File: config.mk
export PLATFORM = ihp-sg13g2
export DESIGN_NAME = gpio_pad_controller_flat
export DESIGN_NICKNAME = d
export VERILOG_FILES = /design/src/rtl/gpio_pad_controller_if.sv /design/src/rtl/gpio_pad_controller.sv /design/src/flat_wrapper.sv
export SDC_FILE = /design/constraint.sdc
export NUM_CORES = 1
export LEC_CHECK = 0
export ABC_AREA = 0
export BUFFER_PORTS_ARGS = -buffer_cell sg13g2_buf_2
export CELL_PAD_IN_SITES_DETAIL_PLACEMENT = 2
export CELL_PAD_IN_SITES_GLOBAL_PLACEMENT = 2
export CORE_UTILIZATION = 29
export CTS_CLUSTER_DIAMETER = 30
export DETAILED_ROUTE_END_ITERATION = 6
export PLACE_DENSITY_LB_ADDON = 0.3
export SLEW_MARGIN = 5
export SYNTH_ARGS = -nofsm -noshare
export SYNTH_HDL_FRONTEND = slang
export SYNTH_SLANG_ARGS = --single-unit
File: constraint.sdc
create_clock -name clk -period 0.8 [get_ports clk]
set_input_delay 0.08 -clock clk [delete_from_list [all_inputs] [get_ports clk]]
set_output_delay 0.08 -clock clk [all_outputs]
set_load 0.05 [all_outputs]
File: src/rtl/gpio_pad_controller_if.sv
// Bundle between the pin priority sorter / state machines and the GPIO pad controller.
// The master drives writes, pad levels and event clears; the slave returns pad drive, enables, reads and flags.
interface gpio_pad_controller_if;
  logic [31:0] in_pinsWriteData;
  logic [31:0] in_pinsWriteMask;
  logic [31:0] in_pinDirsWriteData;
  logic [31:0] in_pinDirsWriteMask;
  logic [31:0] in_padIn;
  logic [31:0] in_eventClear;
  logic [31:0] out_padOut;
  logic [31:0] out_padOe;
  logic [31:0] out_pinsRead;
  logic [31:0] out_riseEvents;
  logic [31:0] out_fallEvents;

  modport master (
    output in_pinsWriteData, in_pinsWriteMask, in_pinDirsWriteData, in_pinDirsWriteMask,
    output in_padIn, in_eventClear,
    input  out_padOut, out_padOe, out_pinsRead, out_riseEvents, out_fallEvents
  );

  modport slave (
    input  in_pinsWriteData, in_pinsWriteMask, in_pinDirsWriteData, in_pinDirsWriteMask,
    input  in_padIn, in_eventClear,
    output out_padOut, out_padOe, out_pinsRead, out_riseEvents, out_fallEvents
  );
endinterface

File: src/rtl/gpio_pad_controller.sv
// GPIO pad controller: masked pad drive/direction registers, input pipeline and sticky edge flags.
// Define GPIO_INPUT_SYNC_EN for a two-flop input synchronizer (depth 2); otherwise a single input register.
module gpio_pad_controller (
  input  logic                  clk,
  input  logic                  reset,
  gpio_pad_controller_if.slave  bus
);

`ifdef GPIO_INPUT_SYNC_EN
  localparam logic [1:0] FillDone = 2'd3;
`else
  localparam logic [1:0] FillDone = 2'd2;
`endif

  logic [31:0] padOut_r;
  logic [31:0] padOe_r;
  logic [31:0] pinsRead_r;
  logic [31:0] prevPins_r;
  logic [31:0] riseEvents_r;
  logic [31:0] fallEvents_r;
  logic [1:0]  fillCount_r;

  logic [31:0] stageIn_s;
  logic [31:0] nextPadOut_s;
  logic [31:0] nextPadOe_s;
  logic [31:0] riseSet_s;
  logic [31:0] fallSet_s;
  logic [31:0] nextRise_s;
  logic [31:0] nextFall_s;
  logic [1:0]  nextFill_s;

  function automatic logic [31:0] maskedMerge(input logic [31:0] cur,
                                              input logic [31:0] data,
                                              input logic [31:0] mask);
    return (cur & ~mask) | (data & mask);
  endfunction

`ifdef GPIO_INPUT_SYNC_EN
  logic [31:0] syncMeta_r;

  // First synchronizer flop; may go metastable, so nothing but the next stage reads it
  always_ff @(posedge clk or negedge reset) begin
    if (!reset) begin
      syncMeta_r <= 32'h0;
    end else begin
      syncMeta_r <= bus.in_padIn;
    end
  end

  assign stageIn_s = syncMeta_r;
`else
  assign stageIn_s = bus.in_padIn;
`endif

  // Merge masked writes, arm edge detection after the fill period, apply set-wins flag update
  always_comb begin
    nextPadOut_s = maskedMerge(padOut_r, bus.in_pinsWriteData, bus.in_pinsWriteMask);
    nextPadOe_s  = maskedMerge(padOe_r, bus.in_pinDirsWriteData, bus.in_pinDirsWriteMask);
    riseSet_s    = 32'h0;
    fallSet_s    = 32'h0;
    nextFill_s   = fillCount_r;
    if (fillCount_r == FillDone) begin
      riseSet_s = pinsRead_r & ~prevPins_r;
      fallSet_s = ~pinsRead_r & prevPins_r;
    end else begin
      nextFill_s = fillCount_r + 2'd1;
    end
    nextRise_s = (riseEvents_r & ~bus.in_eventClear) | riseSet_s;
    nextFall_s = (fallEvents_r & ~bus.in_eventClear) | fallSet_s;
  end

  // Pad drive/enable registers, last input stage, edge history, flags and fill counter
  always_ff @(posedge clk or negedge reset) begin
    if (!reset) begin
      padOut_r     <= 32'h0;
      padOe_r      <= 32'h0;
      pinsRead_r   <= 32'h0;
      prevPins_r   <= 32'h0;
      riseEvents_r <= 32'h0;
      fallEvents_r <= 32'h0;
      fillCount_r  <= 2'd0;
    end else begin
      padOut_r     <= nextPadOut_s;
      padOe_r      <= nextPadOe_s;
      pinsRead_r   <= stageIn_s;
      prevPins_r   <= pinsRead_r;
      riseEvents_r <= nextRise_s;
      fallEvents_r <= nextFall_s;
      fillCount_r  <= nextFill_s;
    end
  end

  assign bus.out_padOut     = padOut_r;
  assign bus.out_padOe      = padOe_r;
  assign bus.out_pinsRead   = pinsRead_r;
  assign bus.out_riseEvents = riseEvents_r;
  assign bus.out_fallEvents = fallEvents_r;

endmodule

File: src/flat_wrapper.sv
// flat-port wrapper written by rule: the top's interface ports become plain ports
module gpio_pad_controller_flat 
  (clk, reset, bus_in_pinsWriteData, bus_in_pinsWriteMask, bus_in_pinDirsWriteData, bus_in_pinDirsWriteMask, bus_in_padIn, bus_in_eventClear, bus_out_padOut, bus_out_padOe, bus_out_pinsRead, bus_out_riseEvents, bus_out_fallEvents);
  gpio_pad_controller_if bus_i ();
  input  logic clk;
  input  logic reset;
  input wire logic [$bits(bus_i.in_pinsWriteData)-1:0] bus_in_pinsWriteData;
  input wire logic [$bits(bus_i.in_pinsWriteMask)-1:0] bus_in_pinsWriteMask;
  input wire logic [$bits(bus_i.in_pinDirsWriteData)-1:0] bus_in_pinDirsWriteData;
  input wire logic [$bits(bus_i.in_pinDirsWriteMask)-1:0] bus_in_pinDirsWriteMask;
  input wire logic [$bits(bus_i.in_padIn)-1:0] bus_in_padIn;
  input wire logic [$bits(bus_i.in_eventClear)-1:0] bus_in_eventClear;
  output wire logic [$bits(bus_i.out_padOut)-1:0] bus_out_padOut;
  output wire logic [$bits(bus_i.out_padOe)-1:0] bus_out_padOe;
  output wire logic [$bits(bus_i.out_pinsRead)-1:0] bus_out_pinsRead;
  output wire logic [$bits(bus_i.out_riseEvents)-1:0] bus_out_riseEvents;
  output wire logic [$bits(bus_i.out_fallEvents)-1:0] bus_out_fallEvents;
  assign bus_i.in_pinsWriteData = bus_in_pinsWriteData;
  assign bus_i.in_pinsWriteMask = bus_in_pinsWriteMask;
  assign bus_i.in_pinDirsWriteData = bus_in_pinDirsWriteData;
  assign bus_i.in_pinDirsWriteMask = bus_in_pinDirsWriteMask;
  assign bus_i.in_padIn = bus_in_padIn;
  assign bus_i.in_eventClear = bus_in_eventClear;
  assign bus_out_padOut = bus_i.out_padOut;
  assign bus_out_padOe = bus_i.out_padOe;
  assign bus_out_pinsRead = bus_i.out_pinsRead;
  assign bus_out_riseEvents = bus_i.out_riseEvents;
  assign bus_out_fallEvents = bus_i.out_fallEvents;
  gpio_pad_controller u_core (.clk(clk), .reset(reset), .bus(bus_i));
endmodule
Word level (Yosys, flattened, before mapping)
Cells that the tools add are included.

Add/sub/neg operators: 1. $mul: 0. Div/mod/pow operators: 0. Magnitude comparators: 0. Eq/ne operators: 1. Shift operators: 0. Muxes and demuxes: 2. Bitwise logic cells: 17. Reductions and logical operators: 0.

Operators by type and width (count): 32-bit AND (8); 32-bit inverter (5); 32-bit OR (4); 32-bit two-way mux (2); 2-bit by 1-bit adder with 2-bit output (second input constant) (1); 2-bit == test (second input constant) (1).

Bits in registers: 194. Bits in latches: 0. Memory bits (writable): 0. Memory bits (read-only): 0. Bits of input ports: 194. Output and inout port bits: 160. Logic and storage cells: 28. Memories: 0.

Longest topological paths before layout
Word-level depth: 4. Gate-level depth with buffers: 4. Mapped depth without buffers: 2.

Worst setup path after synthesis
No wires, ideal clock.

Kind: reg-to-reg. Start point: reg u_core.fillCount_r[0]. End point: reg u_core.riseEvents_r[0] (netlist: u_core.bus.out_riseEvents[0]). Library setup time: 0.128 ns. Data arrival time: 0.540 ns. Data required time: 0.672 ns. Setup slack: 0.132 ns. Cell stages (with the launch flop): 5. Buffers on the path: 2. Clock period less this slack: 0.668 ns. Cell sequence: dfrbpq_1 > nand2b_1 > buf_8 > buf_8 > o21ai_1.

Word-level cells in the longest chain between the ends: 3.

Ends and longest elaborated chain: from (decl) (RTL line gpio_pad_controller.sv:21) `logic [1:0] fillCount_r;`; from (signal assigned) (RTL line gpio_pad_controller.sv:89) `fillCount_r <= nextFill_s;`; 2-bit == test (RTL line gpio_pad_controller.sv:62) `if (fillCount_r == FillDone) begin`; 32-bit two-way mux (RTL line gpio_pad_controller.sv:62); 32-bit OR (RTL line gpio_pad_controller.sv:68) `nextRise_s = (riseEvents_r & ~bus.in_eventClear) | riseSet_s;`; via u_core.nextRise_s[0] (RTL line gpio_pad_controller.sv:28) `logic [31:0] nextRise_s;`; to (signal assigned) (RTL line gpio_pad_controller.sv:87) `riseEvents_r <= nextRise_s;`; to (decl) (RTL line gpio_pad_controller.sv:19) `logic [31:0] riseEvents_r;`.

The timed path passes the listed nets, and every way through them passes these cells. A chain may end at the register's enable or synchronous reset.

Final worst setup path
Start point: reg u_core.fillCount_r[0]. End point: reg u_core.fallEvents_r[9] (netlist: u_core.bus.out_fallEvents[9]).

Word-level cells in the longest chain between the ends: 3.

Ends and longest elaborated chain: 2-bit == test (RTL line gpio_pad_controller.sv:62); 32-bit two-way mux (RTL line gpio_pad_controller.sv:62); 32-bit OR (RTL line gpio_pad_controller.sv:69) `nextFall_s = (fallEvents_r & ~bus.in_eventClear) | fallSet_s;`; via u_core.nextFall_s[9] (RTL line gpio_pad_controller.sv:29) `logic [31:0] nextFall_s;`; to (signal assigned) (RTL line gpio_pad_controller.sv:88) `fallEvents_r <= nextFall_s;`; to (decl) (RTL line gpio_pad_controller.sv:20) `logic [31:0] fallEvents_r;`.

The timed path passes the listed nets, and every way through them passes these cells.

==> flow_summary_export.csv <==
group,metric,value,unit
power_and_ir_drop,ir_drop,27.4,mV
yosys,ys_seq_elements,194,
outcome,status,"finished with violations",
routing,drtIter0Drc,311,
outcome,violations,"fanout limit, setup timing",
timing,drv_fanout,1,
setup_path,reg2regPathDepth,4,
cells_and_area,layout_common_cells,"buf_8, buf_2, dlygate4sd3_1",
timing,hold_violations,0,
setup_path,crit_family,"buffers and inverters",
power_and_ir_drop,clkPwrFrac,0.324,
timing,max_freq,1160,MHz
setup_path,cpMaxStageDelayCell,"o21ai_1",
clock_tree,cts_buffers,49,
routing,wl_per_cell,42.6,µm
clock_tree,path_clk_slew,0.04,ns
timing,setup_ws,-0.0610,ns
power_and_ir_drop,p_per_area,1170,nW/µm²
setup_path,max_stage_delay,0.20,ns
routing,routed_wl,48600,µm
clock_tree,root_buffer,"buf_8",
placement,dpl.cell_count,855,
routing,drc,0,
setup_path,crit_end,"u_core.bus.out_fallEvents[9]",
power_and_ir_drop,comb_power_share,0.162,
setup_path,crit_path_end_kind,"flip-flop",
clock_tree,clockBufferDepth,3,
placement,dpl.hpwl,26300,µm
yosys,ys_seq_area_frac,0.754,
cells_and_area,n_antenna_cell,0,
setup_path,worstPathRequired,1.01,ns
cells_and_area,drive_gt1_frac,0.525,
timing,tns,-0.0610,ns
clock_tree,clkSinkCount,194,
die,core,42400,µm²
global_route,grt_pass1_vias,7089,
clock_tree,clk_latency,0.38,ns
power_and_ir_drop,pwr-share-seq,0.514,
die,die_w,243,µm
setup_path,path_max_fanout,8,
die,initial_core_util,0.297,
setup_path,path_cells,"nand2b_2 -> buf_8 -> buf_4 -> o21ai_1",
routing,vias,6350,
global_route,overflow,0,
global_route,antenna_found_initial,0,
routing,highest_layer,"Metal4",
cells_and_area,final_nets,1334,
power_and_ir_drop,netSwitchingPower,5.70,mW
global_route,grt_start_max_net_pins,17,
placement,port_buffers,353,
setup_path,r2r-end,"u_core.bus.out_fallEvents[9]",
die,io-pin-count,354,
die,taps,0,
worst_hold_path,hold_class,"in -> reg",
yosys,synth_top_cell_area_share,0.754,
yosys,syn_area,12600,µm²
timing,worstMarginPinSlew,0.298,ns
setup_path,path_class,"reg -> reg",
yosys,postSynthCellCount,460,
worst_hold_path,hold_depth,2,
yosys,yosys-top-cells-area,"dfrbpq_1, nand2b_1, mux2_1, o21ai_1, buf_8",
yosys,synth_top_cell_by_area,"dfrbpq_1",
global_route,grt_use_total,0.0971,
setup_path,crit_path_start_kind,"flip-flop",
setup_path,worstSetupPathDepth,4,
yosys,avgSynthCellArea,27.4,µm²
die,fp.dieH,243,µm
yosys,syn-num-nets,654,
routing,wl_metal3,19900,µm
timing,setup_viol_count_final,1,
die,dieArea,59300,µm²
yosys,synthDistinctLibCells,7,
timing,finalMaxSlewViolations,0,
timing,fin_skew,0.0116,ns
power_and_ir_drop,p_int,22.4,mW
run,cap_violations,0,
timing,min_period,0.861,ns
cells_and_area,fin_cells,1140,
clock_tree,tritoncts,"done",
setup_path,reg2reg_slack,-0.06,ns
power_and_ir_drop,power.leakage,1460,nW
timing,fin_crit_sh,1.08,
die,rows,54,
routing,firstDrtPassIters,4,
cells_and_area,final_common_cell,"buf_8",
routing,wl_metal4,728,µm
routing,metal2_length,28000,µm
yosys,ys_warn_count,1,
cells_and_area,area_growth,89.7,%
routing,ant_nets,0,
global_route,grt_pass1_wl,62900,µm
setup_path,timing.critical_path.from,"u_core.fillCount_r[0]",
timing,maxSlewHeadroom,0.881,
placement,gp_congestion,0.625,
setup_path,critPathBufInv,2,
setup_path,worstPathArrival,1.07,ns
power_and_ir_drop,p_sw_frac,0.203,
routing,vias_per_cell,5.57,
timing,rsz0062_at_grt,"yes",
setup_path,r2r_start,"u_core.fillCount_r[0]",
clock_tree,htree_levels,5,
-- synthesized netlist by cell type --
| cell | count |
|---|---|
| xor2_1 | 1 |
| o21ai_1 | 64 |
| mux2_1 | 64 |
| nor2_1 | 1 |
| buf_8 | 7 |
| nand2b_1 | 129 |
| dfrbpq_1 | 194 |
-- registers in the layout, summed over array words and instances, names as in the netlist --
signal and cells:
u_core.bus.out_padOe 32, u_core.prevPins_r 32, u_core.bus.out_padOut 32, u_core.fillCount_r 2, u_core.bus.out_riseEvents 32, u_core.bus.out_pinsRead 32, u_core.bus.out_fallEvents 32
-- worst min-delay path by stage --
stage,startpoint,end,slack [ns]
after floorplan,bus_in_padIn[0],u_core.bus.out_pinsRead[0],0.11
after global placement,bus_in_padIn[23],u_core.bus.out_pinsRead[23],0.17
after detailed placement,bus_in_padIn[11],u_core.bus.out_pinsRead[11],0.17
after CTS,bus_in_pinsWriteMask[21],u_core.bus.out_padOut[21],-0.11
after global routing,bus_in_padIn[21],u_core.bus.out_pinsRead[21],0.14
final,bus_in_padIn[17],u_core.bus.out_pinsRead[17],0.18
-- layer usage --
metal / GRT usage / up-vias
Metal5: 0 / -
Metal1: - / 3076
Metal4: 0.00110 / 0
Metal3: 0.151 / 86
Metal2: 0.246 / 3188
-- worst reg2reg max path, stage delays in order, from the launching register on --
cell,delay [ns]
dfrbpq_1,0.17
nand2b_2,0.12
buf_8,0.11
buf_4,0.11
o21ai_1,0.20
-- stage by stage --
stage / area (µm²) / total power, mW / util / setup slack, ns / hold slack, ns
CTS: 22900 / 27.4 / 0.539 / -0.0166 / -0.108
global placement: 16300 / 16.8 / 0.383 / -0.00102 / 0.171
detailed placement: 16300 / 16.9 / 0.383 / -0.0323 / 0.172
floorplan: 12600 / 15.6 / - / 0.132 / 0.112
finish: 23900 / 28.1 / 0.563 / -0.0610 / 0.175
global route: 23900 / 28.8 / 0.563 / -0.0852 / 0.139
-- power groups by stage --
| stage | Sequential [mW] | Combinational (mW) | Clock, mW |
|---|---|---|---|
| finish | 14.4 | 4.53 | 9.10 |
| CTS | 14.2 | 4.13 | 9.09 |
| floorplan | 15.1 | 0.433 | 0 |
| detailed placement | 14.1 | 2.78 | 0 |
| global placement | 14.1 | 2.74 | 0 |
| global route | 14.5 | 4.71 | 9.64 |
-- final cells by class --
cell class,instances,area [µm²]
clock buffers,49,1500
clock inverters,2,10.9
fillers,2242,18500
multi-input cells,259,2940
flip-flops and latches,194,9790
repair buffers,636,9660
-- cell families (layout without fill, tap and decap cells) --
family,after synthesis,in the layout,share of synthesized area
multiplexers,64,64,0.0921
buffers and inverters,7,687,0.0131
AO/OA/AOI/OAI,64,64,0.0461
AND/OR/NAND/NOR,130,130,0.0934
flip-flops,194,194,0.754
XOR/XNOR,1,1,0.00115
-- timing repair --
item                                    CTS  global route
hold endpoints to repair                162            33
endpoints found under the setup margin  182           214
gates resized for setup                 330           157
setup buffers                             7            34
hold buffers                            183            33
pin swaps                                 0            10
Power figures use the tool's default switching activity.
